### src/rtl/csr_file.sv
// Machine-mode CSR file: scratch, masked mstatus, 64-bit mcycle/minstret (optional mcountinhibit via CSR_COUNTINHIBIT_EN).
// Latency: read data and illegal are combinational; writes land on the next clk edge.
// Backpressure: none; every presented access completes in its own cycle or is rejected via illegal.
module csr_file #(
    parameter int               XLEN         = 32,
    parameter int               NUM_SCRATCH  = 4,
    parameter logic [XLEN-1:0]  STATUS_WMASK = XLEN'(32'h0000_1888)
) (
    input  logic            clk,
    input  logic            nreset,
    input  logic            en_rw,
    input  logic [1:0]      rw_mode,
    input  logic [11:0]     addr,
    input  logic [XLEN-1:0] wdata,
    output logic [XLEN-1:0] rdata,
    output logic            illegal,
    input  logic            instret_inc
);

    localparam logic [4:0]        LP_NS  = 5'(NUM_SCRATCH);
    localparam logic [2*XLEN-1:0] LP_ONE = (2*XLEN)'(1);

    logic [XLEN-1:0]   r_scratch [NUM_SCRATCH];
    logic [XLEN-1:0]   r_mstatus;
    logic [2*XLEN-1:0] r_mcycle;
    logic [2*XLEN-1:0] r_minstret;

    logic            w_hit_scr;
    logic            w_mapped;
    logic            w_ro;
    logic            w_we;
    logic [XLEN-1:0] w_new;
    logic            w_cy_inh;
    logic            w_ir_inh;

`ifdef CSR_COUNTINHIBIT_EN
    localparam logic [XLEN-1:0] LP_INH_MASK = XLEN'(5);
    logic [XLEN-1:0] r_mcountinhibit;
    assign w_cy_inh = r_mcountinhibit[0];
    assign w_ir_inh = r_mcountinhibit[2];
`else
    assign w_cy_inh = 1'b0;
    assign w_ir_inh = 1'b0;
`endif

    assign w_hit_scr = (addr[11:4] == 8'h34) && ({1'b0, addr[3:0]} < LP_NS);
    assign w_ro      = (addr[11:10] == 2'b11);

    // Address decode and pre-write read mux; unmapped addresses read zero.
    always_comb begin
        rdata    = '0;
        w_mapped = 1'b1;
        case (addr)
            12'h300: rdata = r_mstatus;
`ifdef CSR_COUNTINHIBIT_EN
            12'h320: rdata = r_mcountinhibit;
`endif
            12'hB00, 12'hC00: rdata = r_mcycle[XLEN-1:0];
            12'hB80, 12'hC80: rdata = r_mcycle[2*XLEN-1:XLEN];
            12'hB02, 12'hC02: rdata = r_minstret[XLEN-1:0];
            12'hB82, 12'hC82: rdata = r_minstret[2*XLEN-1:XLEN];
            default: begin
                w_mapped = w_hit_scr;
                for (int i = 0; i < NUM_SCRATCH; i++) begin
                    if (w_hit_scr && (addr[3:0] == 4'(i))) rdata = r_scratch[i];
                end
            end
        endcase
    end

    // Reject unmapped targets and any write-type access to the read-only shadows.
    assign illegal = en_rw && (rw_mode != 2'b00) && (!w_mapped || w_ro);
    assign w_we    = en_rw && (rw_mode != 2'b00) && !illegal;

    // Read-modify-write value built from the pre-write read data.
    always_comb begin
        case (rw_mode)
            2'b01:   w_new = wdata;
            2'b10:   w_new = rdata | wdata;
            2'b11:   w_new = rdata & ~wdata;
            default: w_new = rdata;
        endcase
    end

    // Scratch and status registers.
    always_ff @(posedge clk or negedge nreset) begin
        if (!nreset) begin
            r_mstatus <= '0;
            for (int i = 0; i < NUM_SCRATCH; i++) r_scratch[i] <= '0;
        end else if (w_we) begin
            if (addr == 12'h300) r_mstatus <= w_new & STATUS_WMASK;
            for (int i = 0; i < NUM_SCRATCH; i++) begin
                if (w_hit_scr && (addr[3:0] == 4'(i))) r_scratch[i] <= w_new;
            end
        end
    end

`ifdef CSR_COUNTINHIBIT_EN
    // Counter inhibit: only CY (bit0) and IR (bit2) are stored.
    always_ff @(posedge clk or negedge nreset) begin
        if (!nreset)                        r_mcountinhibit <= '0;
        else if (w_we && addr == 12'h320)   r_mcountinhibit <= w_new & LP_INH_MASK;
    end
`endif

    // mcycle: a write to either half replaces that half and cancels the increment.
    always_ff @(posedge clk or negedge nreset) begin
        if (!nreset)                        r_mcycle <= '0;
        else if (w_we && addr == 12'hB00)   r_mcycle[XLEN-1:0] <= w_new;
        else if (w_we && addr == 12'hB80)   r_mcycle[2*XLEN-1:XLEN] <= w_new;
        else if (!w_cy_inh)                 r_mcycle <= r_mcycle + LP_ONE;
    end

    // minstret: same override rule, counting retired instructions.
    always_ff @(posedge clk or negedge nreset) begin
        if (!nreset)                        r_minstret <= '0;
        else if (w_we && addr == 12'hB02)   r_minstret[XLEN-1:0] <= w_new;
        else if (w_we && addr == 12'hB82)   r_minstret[2*XLEN-1:XLEN] <= w_new;
        else if (instret_inc && !w_ir_inh)  r_minstret <= r_minstret + LP_ONE;
    end

endmodule

### config.mk
export PLATFORM = ihp-sg13g2
export DESIGN_NAME = csr_file
export DESIGN_NICKNAME = d
export VERILOG_FILES = /design/src/rtl/csr_file.sv
export SDC_FILE = /design/constraint.sdc
export NUM_CORES = 1
export LEC_CHECK = 0
export BUFFER_PORTS_ARGS = -buffer_cell sg13g2_buf_2
export CAP_MARGIN = 20
export CORE_ASPECT_RATIO = 1.4
export CORE_MARGIN = 17
export CORE_UTILIZATION = 57
export CTS_CLUSTER_DIAMETER = 80
export CTS_CLUSTER_SIZE = 4
export DETAILED_ROUTE_END_ITERATION = 12
export GPL_ROUTABILITY_DRIVEN = 0
export GPL_TIMING_DRIVEN = 0
export PLACE_DENSITY = 0.79
export REMOVE_ABC_BUFFERS = 1
export SYNTH_ARGS = -nofsm -noshare
export SYNTH_HDL_FRONTEND = slang
export SYNTH_SLANG_ARGS = --single-unit
### constraint.sdc
create_clock -name clk -period 1.8 [get_ports clk]
set_input_delay 0.18 -clock clk [delete_from_list [all_inputs] [get_ports clk]]
set_output_delay 0.18 -clock clk [all_outputs]
set_load 0.03 [all_outputs]
==> impl_metrics.ini, run 1 <==
[routing]
drt-pass1-iter-count = 9
antenna_left = 0
drc_errors = 0
drt_iter0_markers = 4861
finalWirelength_mm = 137.4
viasPerCell = 9.198
wl_per_cell_um = 50.39
num_vias = 25074

[hold_path]
hold_depth = 3
hold_path_class = in -> reg
hp-start = wdata[26]
min_to = r_mcycle[26]

[pwr]
ir_drop_v = 0.01029
power_mw = 20.30
powerDensity_nw_per_um2 = 486.8
leakage_nw = 1471

[synthesis]
syn_inst = 2344
syn_avg_cell_area_um2 = 14.23
synthFlopType = dfrbpq_1
synthDistinctLibCells = 39
synth-seq-cells = 260
synth.largest_area_cell = dfrbpq_1
syn_area_um2 = 33350
yosysWarnings = 1
ys_top_cells_by_area = dfrbpq_1 38%, o21ai_1 7.7%, nand2_1 5.0%
synthDominantCellAreaShare_pct = 38.20
ys_seq_area_share_pct = 38.20

[setup_path]
r2r-start = r_mcycle[0]
startpoint_type = primary input
crit_path_end_kind = flip-flop
critPathArrivalTime_ps = 2270
reg2reg_depth = 10
crit_chain = buf_2, buf_8, nor3_2, buf_2, nand2_2, buf_2, nor3_2, buf_4, buf_2, nor2_1, buf_4, and4_1, nor3_1
crit_slowest_cell = nor3_2
cp-startpoint = addr[7]
timing.rr.end = r_mcycle[14]
max_stage_delay_ps = 220
crit_required_ps = 1950
setup.worst_path.class = in -> reg
cp_max_fo = 8
crit_path_frequent_cell = buf_2
r2r_slack_ps = -210

[clock_network]
cts_buffers = 82
cts_hold_buffers = 0
cts_buffer_depth = 3
h-tree-depth = 4
clock_latency_ps = 320
cts-root-buf = buf_16
clkTransAtPathRegs_ps = 20
cts_tree = built
clock-sinks = 260

[sta]
setup_viol = 235
drv_fanout = 1
holdWs_ps = 162.0
period_minus_slack_ps = 2128
tightest_slew_ps = 453.4
tns_ps = -19030
period_share_pct = 118.2
slew_headroom_pct = 81.92
report.final.slew_viol_count = 0
clock_skew_ps = 12.15
final_hold_viol_count = 0
worst_slack_ps = -327.8
rsz0062_at_grt = true
max_freq_mhz = 470.0

[cells_and_area]
fillers = 2082
insertedDiodeCount = 0
final_layout_size_suffix_gt1_share_pct = 21.35
final_net_count = 2763
final_core_util_pct = 72.11
area_delta_synth_final_pct = 25.06
final_area_um2 = 41710
multiInputGateArea_um2 = 16900
layout.area.seq_um2 = 12760

[place]
dp_hpwl_mm = 83.66
portBuffers = 82
postPlaceCellArea_um2 = 32350

[floorplanning]
core_um2 = 57830
die_h_um = 320.2
die_w_um = 238.4
initial_utilization_pct = 57.66
row_count = 75
taps = 0
io_pins = 83
dieArea_um2 = 76340

[global_routing]
grt_pass1_wl_mm = 171.1
grt_max_degree = 17
grt_pass1_vias = 20527
grt_overflow = 0
track_usage_pct = 20.41
antenna_found_initial = 0

[outcome]
violations = fanout limit, setup timing
outcome = complete, but fails checks

[run]
maxCapViolCount = 0
## what timing repair did
item / in CTS / in global routing
endpoints found under the hold margin: 0 / 0
resized for setup: 277 / 183
pin swaps: 91 / 100
endpoints found under the setup margin: 293 / 273
setup buffers: 178 / 134
## logic make-up after synthesis
group	share of synthesized area, %
and+or+nand+nor	25.85
DFF	38.20
xor gates and xnor gates	0.7835
buffers and inverters	12.77
AOI/OAI and AO/OA	19.73
muxes	2.672
## routing by layer
layer / vias up / GRT usage, % / wire length (um)
Metal1: 9235 / - / -
Metal2: 10996 / 44.72 / 46490
Metal3: 3981 / 26.63 / 47860
Metal4: 862 / 13.19 / 38190
Metal5: - / 0.7326 / 4825
## cells in the final DEF (no fill, tap or decap), types with 9 or more instances in the layout
| cell | count |
|---|---|
| and4_1 | 22 |
| buf_8 | 56 |
| nor3_1 | 73 |
| mux2_1 | 47 |
| dfrbpq_1 | 246 |
| a22oi_1 | 60 |
| buf_4 | 83 |
| nand3b_1 | 19 |
| a21oi_1 | 172 |
| nor2b_1 | 10 |
| and2_1 | 93 |
| nor3_2 | 38 |
| nor2_2 | 19 |
| or4_1 | 11 |
| nor4_2 | 27 |
| o21ai_1 | 284 |
| buf_1 | 317 |
| and3_1 | 22 |
| a21oi_2 | 9 |
| a221oi_1 | 97 |
| inv_1 | 74 |
| or3_1 | 10 |
| dfrbpq_2 | 14 |
| nand2_2 | 20 |
| buf_2 | 181 |
| nand3_1 | 84 |
| nand2b_1 | 20 |
| or2_1 | 19 |
| nor2_1 | 112 |
| a21o_1 | 23 |
| nor4_1 | 24 |
| xor2_1 | 12 |
| nand2_1 | 214 |
| buf_16 | 113 |
| nand4_1 | 72 |
## worst max path at each step
| stage | endpoint | depth (start not counted) |
|---|---|---|
| 3_3_place_gp | r_scratch[0] | 6 |
| 2_1_floorplan | r_scratch[5] | 6 |
| 6_report | r_mcycle[17] | 13 |
| 3_5_place_dp | r_scratch[60] | 16 |
| 5_1_grt | r_mcycle[45] | 11 |
| 4_1_cts | r_minstret[25] | 14 |
## cell usage after synthesis (6+ instances only)
cell type,number
nor3_1,99
nand3_1,84
dfrbpq_1,260
buf_8,24
or3_1,11
or4_1,12
mux2_1,47
a21o_1,23
xnor2_1,6
xor2_1,12
nand2b_1,20
buf_2,131
buf_1,149
o21ai_1,284
nor4_2,11
nor4_1,40
nor2_1,125
or2_1,20
buf_4,62
nand4_1,72
nor3_2,12
and2_1,97
nand3b_1,19
a221oi_1,97
and3_1,22
a22oi_1,60
and4_1,29
nand2_1,232
a21oi_1,179
inv_1,78
nor2_2,6
nor2b_1,11
## flip-flops by register name, summed over array words and instances (netlist names)
register	cells
r_scratch	128
r_mcycle	64
r_minstret	64
r_mstatus	4
## cell type report
type / count / area share, %
clock buffers: 97 / 10.55
inverters: 79 / 1.088
flip-flops and latches: 260 / 30.60
multi-input cells: 1637 / 40.51
repair buffers: 653 / 17.25
## report_power, final
part / total (mW) / internal [mW] / switching [mW]
logic: 1.44 / 0.496 / 0.939
clock network: 10.6 / 7.79 / 2.85
registers: 8.23 / 8.01 / 0.217
total: 20.3 / 16.3 / 4.00
## per-stage QoR
| step | setup WS, ps | cells |
|---|---|---|
| floorplan | -1523 | 1976 |
| global placement | -4754 | 2058 |
| detailed placement | -2541 | 2345 |
| CTS | 4.812 | 2604 |
| global route | -211.0 | 2726 |
| finish | -327.8 | 2726 |
## worst max-delay path: cells and delay by family
| family | cells | cell delay, ps |
|---|---|---|
| buffers and inverters | 7 | 1100 |
| AND/OR/NAND/NOR | 6 | 980 |
No activity file was read; power rests on OpenSTA's default activity.
==> run 2: changes to the inputs <==
--- a/config.mk
+++ b/config.mk
@@ -7,15 +7,16 @@
 export LEC_CHECK = 0
 export BUFFER_PORTS_ARGS = -buffer_cell sg13g2_buf_2
 export CAP_MARGIN = 20
+export CELL_PAD_IN_SITES_DETAIL_PLACEMENT = 0
+export CELL_PAD_IN_SITES_GLOBAL_PLACEMENT = 1
 export CORE_ASPECT_RATIO = 1.4
 export CORE_MARGIN = 17
-export CORE_UTILIZATION = 57
+export CORE_UTILIZATION = 45
 export CTS_CLUSTER_DIAMETER = 80
-export CTS_CLUSTER_SIZE = 4
 export DETAILED_ROUTE_END_ITERATION = 12
 export GPL_ROUTABILITY_DRIVEN = 0
 export GPL_TIMING_DRIVEN = 0
-export PLACE_DENSITY = 0.79
+export PLACE_DENSITY_LB_ADDON = 0.1
 export REMOVE_ABC_BUFFERS = 1
 export SYNTH_ARGS = -nofsm -noshare
 export SYNTH_HDL_FRONTEND = slang
==> run 2 against run 1 <==
Compared with the run above: the run ends with setup timing unresolved; clock skew shrank 5.5 ps; clock power is 43% lower; die area grew 23%; first-iteration DRC count down 50%; non-clock buffer count unchanged; via count decreased by 16%; critical path type unchanged; critical endpoint is now r_mcycle[15]; highest routed layer unchanged.
==> impl_metrics.ini, run 2 (synthesis gave the netlist of run 1 again) <==
[outcome]
outcome = complete, but fails checks
violations = setup timing

[clock_network]
cts_tree = built
clock-sinks = 260
clkTransAtPathRegs_ps = 30
cts-root-buf = buf_16
cts_buffer_depth = 3
cts_hold_buffers = 0
h-tree-depth = 3
cts_buffers = 42
clock_latency_ps = 280

[routing]
drt-pass1-iter-count = 5
viasPerCell = 7.834
wl_metal2_mm = 52.46
drt_iter0_markers = 2429
routed-wl-metal4_mm = 18.40
num_vias = 21004
drc_errors = 0
antenna_left = 0
wl_metal3_mm = 53.29
finalWirelength_mm = 125.2
wl_per_cell_um = 46.71

[setup_path]
reg2reg_depth = 9
critPathArrivalTime_ps = 1960
r2r-start = r_minstret[10]
setup.worst_path.class = in -> reg
r2r_slack_ps = 40
timing.rr.end = r_minstret[62]
crit_path_end_kind = flip-flop
cp_max_fo = 8
crit_required_ps = 1940
startpoint_type = primary input

[pwr]
leakage_nw = 2321
p_int_mw = 12.47
seq_power_share_pct = 52.7
clkPwrFrac_pct = 38.6
power_mw = 15.54
ir_drop_v = 0.008449
swShare_pct = 19.75
powerDensity_nw_per_um2 = 390.9
combPwrFrac_pct = 8.7
p_sw_mw = 3.070

[global_routing]
antenna_found_initial = 0
grt_pass1_wl_mm = 170.5
grt_max_degree = 9
grt_pass1_vias = 19057
track_usage_pct = 16.90
grt_overflow = 0

[cells_and_area]
final_core_util_pct = 54.58
reg_top3 = r_scratch (128), r_mcycle (64), r_minstret (64)
regMostFlops = r_scratch
final_layout_size_suffix_gt1_share_pct = 21.15
layout_common_cells = 284 x o21ai_1, 267 x buf_1, 240 x dfrbpq_1
largest_register_ff_count = 128
insertedDiodeCount = 0
area_delta_synth_final_pct = 19.23
final_net_count = 2723
final_area_um2 = 39760
final_common_cell = o21ai_1
stdcell_count = 2681

[place]
postPlaceCellArea_um2 = 32300
dp_hpwl_mm = 94.55
dp_cells = 2338
dp_slack_ps = -2370
portBuffers = 82

[floorplanning]
initial_utilization_pct = 45.78
die_w_um = 264.1
die_h_um = 356.1
core_um2 = 72850
taps = 0
io_pins = 83
dieArea_um2 = 94040
row_count = 84

[sta]
max_freq_mhz = 549.2
tns_ps = -28.91
final_hold_viol_count = 0
period_minus_slack_ps = 1821
worst_slack_ps = -20.91
rsz0062_at_grt = true
clock_skew_ps = 6.654
tightest_slew_ps = 483.1
holdWs_ps = 146.8
slew_headroom_pct = 80.73
setup_viol = 2
drv_fanout = 0
report.final.slew_viol_count = 0
period_share_pct = 101.2

[hold_path]
hold_path_class = in -> reg
hold_depth = 3
min_to = r_mcycle[27]
hp-start = wdata[27]

[run]
maxCapViolCount = 0
==> run 2: cell count changes in the layout (fill, tap and decap cells not counted), sizes merged <==
cell,delta
buf,-48
inv,+3
==> run 2: what timing repair did <==
item,in CTS,in global routing
resized for setup,368,144
setup buffers,206,102
setup endpoints to repair,293,277
pin swaps,114,100
==> run 2: metal layers <==
layer | vias up | GRT usage (%) | share of wire, %
Metal2 | 10159 | 38.37 | 42
Metal1 | 9136 | - | -
Metal3 | 1625 | 26.09 | 43
Metal5 | - | 0.2581 | 0.86
Metal4 | 84 | 4.397 | 15
==> run 2: worst max path at each step <==
stage,cells past startpoint,endpoint,startpoint,slack [ps]
after floorplan,6,r_scratch[5],addr[4],-1520
after global placement,6,r_scratch[0],addr[7],-5390
after detailed placement,15,r_scratch[86],addr[0],-2370
after CTS,15,r_minstret[59],rw_mode[0],0.2
after global routing,15,r_mcycle[3],addr[10],-50
final,16,r_mcycle[15],addr[3],-20
==> run 2: power groups by stage <==
stage / Combinational, mW / Clock, mW / Sequential, mW
6_report: 1.36 / 6.00 / 8.19
3_3_place_gp: 0.894 / 0 / 8.31
3_5_place_dp: 1.01 / 0 / 8.24
4_1_cts: 1.18 / 5.96 / 8.18
5_1_grt: 1.45 / 6.17 / 8.20
2_1_floorplan: 0.452 / 0 / 8.16
==> run 2: layout make-up <==
cell class	count	area [um2]
inverter	79	437.3
clock inverter	3	18.14
timing repair buffer	653	7564
fill	4181	33090
sequential	260	12770
multi-input combinational	1637	16750
clock buffer	49	2223
==> run 2: critical path: stages <==
cell      delay, ps
buf_2           100
nor2_2          160
nand3_1         180
buf_8           130
buf_8           100
buf_8           100
nor3_2          100
buf_2           100
buf_8            80
a221oi_1         70
buf_2           110
nand2_2          60
buf_1            90
a221oi_1         90
buf_2           170
o21ai_1         120
==> run 3: changes to the inputs <==
--- a/config.mk
+++ b/config.mk
@@ -6,7 +6,6 @@
 export NUM_CORES = 1
 export LEC_CHECK = 0
 export BUFFER_PORTS_ARGS = -buffer_cell sg13g2_buf_2
-export CAP_MARGIN = 20
 export CELL_PAD_IN_SITES_DETAIL_PLACEMENT = 0
 export CELL_PAD_IN_SITES_GLOBAL_PLACEMENT = 1
 export CORE_ASPECT_RATIO = 1.4
@@ -16,6 +15,7 @@
 export DETAILED_ROUTE_END_ITERATION = 12
 export GPL_ROUTABILITY_DRIVEN = 0
 export GPL_TIMING_DRIVEN = 0
+export MAX_ROUTING_LAYER = Metal4
 export PLACE_DENSITY_LB_ADDON = 0.1
 export REMOVE_ABC_BUFFERS = 1
 export SYNTH_ARGS = -nofsm -noshare
==> run 3 against run 2 <==
Compared with the run above: the run still ends with setup timing unresolved; final cell count is 0.37% lower; count of clock-buffer cells in the layout unchanged; clock power is essentially flat; worst hold slack worse by 3.5 ps; largest power group unchanged.
==> impl_metrics.ini, run 3 (synthesis gave the netlist of run 1 again) <==
[floorplanning]
dieArea_um2 = 94040
io_pins = 83
initial_utilization_pct = 45.78
taps = 0
die_w_um = 264.1
core_um2 = 72850
row_count = 84
die_h_um = 356.1

[place]
portBuffers = 82
dp_cells = 2338
dp_hpwl_mm = 94.55

[global_routing]
grt_max_degree = 9
grt_pass1_wl_mm = 172.2
track_usage_pct = 23.40
grt_pass1_vias = 19171
antenna_found_initial = 1
grt_overflow = 0

[cells_and_area]
regMostFlops = r_scratch
reg_top3 = r_scratch (128), r_mcycle (64), r_minstret (64)
multiInputGateArea_um2 = 16770
layout.area.seq_um2 = 12770
area_delta_synth_final_pct = 19.21
final_layout_size_suffix_gt1_share_pct = 21.27
final_common_cell = o21ai_1
insertedDiodeCount = 0
final_net_count = 2713
fillers = 4172
largest_register_ff_count = 128
layout_common_cells = 284 x o21ai_1, 259 x buf_1, 240 x dfrbpq_1
stdcell_count = 2671

[routing]
wl_metal3_mm = 54.81
finalWirelength_mm = 125.6
antenna_left = 0
drt_iter0_markers = 2502
wl_metal2_mm = 53.59
drc_errors = 0
drt-pass1-iter-count = 8
viasPerCell = 7.905
wl_per_cell_um = 47.03
num_vias = 21114
routed-wl-metal4_mm = 17.22

[pwr]
ir_drop_v = 0.008005
leakage_nw = 2324
powerDensity_nw_per_um2 = 391.4

[sta]
holdWs_ps = 143.3
tns_ps = -137.8
worst_slack_ps = -42.73
final_hold_viol_count = 0
period_minus_slack_ps = 1843
slew_headroom_pct = 80.84
tightest_slew_ps = 480.4
drv_fanout = 0
max_freq_mhz = 542.7
clock_skew_ps = 7.712
setup_viol = 8
period_share_pct = 102.4
report.final.slew_viol_count = 0
rsz0062_at_grt = true

[setup_path]
cp_max_fo = 8
critPathArrivalTime_ps = 2000
timing.rr.end = r_mcycle[37]
crit_required_ps = 1960
startpoint_type = primary input
crit_path_end_kind = flip-flop
reg2reg_depth = 10
r2r_slack_ps = 20
setup.worst_path.class = in -> reg
r2r-start = r_mcycle[19]

[run]
maxCapViolCount = 0

[clock_network]
cts_tree = built
clock-sinks = 260
cts_buffers = 42
clkTransAtPathRegs_ps = 30
cts_buffer_depth = 3
cts-root-buf = buf_16
clock_latency_ps = 280
h-tree-depth = 3

[outcome]
outcome = complete, but fails checks
violations = setup timing

[hold_path]
hold_path_class = in -> reg
min_to = r_mcycle[27]
hp-start = wdata[27]
hold_depth = 3
## run 3: where the power goes
group	switching, mW	internal [mW]
clock network	2.05	3.96
logic	0.853	0.499
registers	0.190	8.00
total	3.09	12.5
## run 3: how the worst max path moves through the flow
| stage | start | endpoint | slack, ps | cells past startpoint |
|---|---|---|---|---|
| 2_1_floorplan | addr[4] | r_scratch[5] | -1520 | 6 |
| 3_3_place_gp | addr[7] | r_scratch[0] | -5390 | 6 |
| 3_5_place_dp | addr[0] | r_scratch[86] | -2370 | 15 |
| 4_1_cts | rw_mode[0] | r_minstret[59] | 0.2 | 15 |
| 5_1_grt | addr[3] | r_scratch[47] | -40 | 16 |
| 6_report | addr[10] | r_mcycle[53] | -40 | 16 |
## run 3: area by class of cell
type	instances	area share, %
Multi-Input combinational cell	1637	42.18
Clock inverter	3	0.04564
Clock buffer	49	5.591
Sequential cell	260	32.13
Timing Repair Buffer	643	18.95
Inverter	79	1.100
## run 3: metrics by stage
step | area (um2) | power (mW) | util [%] | setup WS (ps)
after floorplan | 29520 | 8.616 | - | -1523
after global placement | 30270 | 9.206 | 41.54 | -5386
after detailed placement | 32300 | 9.242 | 44.33 | -2370
after CTS | 38030 | 15.33 | 52.20 | 0.2349
after global routing | 39750 | 15.81 | 54.57 | -43.85
final | 39750 | 15.56 | 54.57 | -42.73
## run 3: timing repair
item | 4_1_cts | 5_1_grt
pin swaps | 114 | 103
setup buffers | 206 | 92
hold buffers | 0 | 0
gates cloned | 0 | 0
setup endpoints to repair | 293 | 279
hold endpoints to repair | 0 | 0
gates resized for setup | 368 | 152
## run 3: worst max-delay path: stages
cell	delay [ps]
buf_2	80
nand3b_1	200
buf_8	130
buf_4	100
nor3_2	180
nand3_1	120
buf_2	120
buf_8	100
buf_4	120
buf_8	110
nand2_2	60
buf_8	90
buf_2	140
nor2_1	60
a221oi_1	160
o21ai_1	60
## run 3: routing by layer
metal | track usage (%) | vias to the layer above | part of all wire (%)
Metal3 | 26.55 | 1739 | 44
Metal5 | - | - | 0
Metal1 | - | 9116 | -
Metal4 | 2.528 | 0 | 14
Metal2 | 40.36 | 10259 | 43
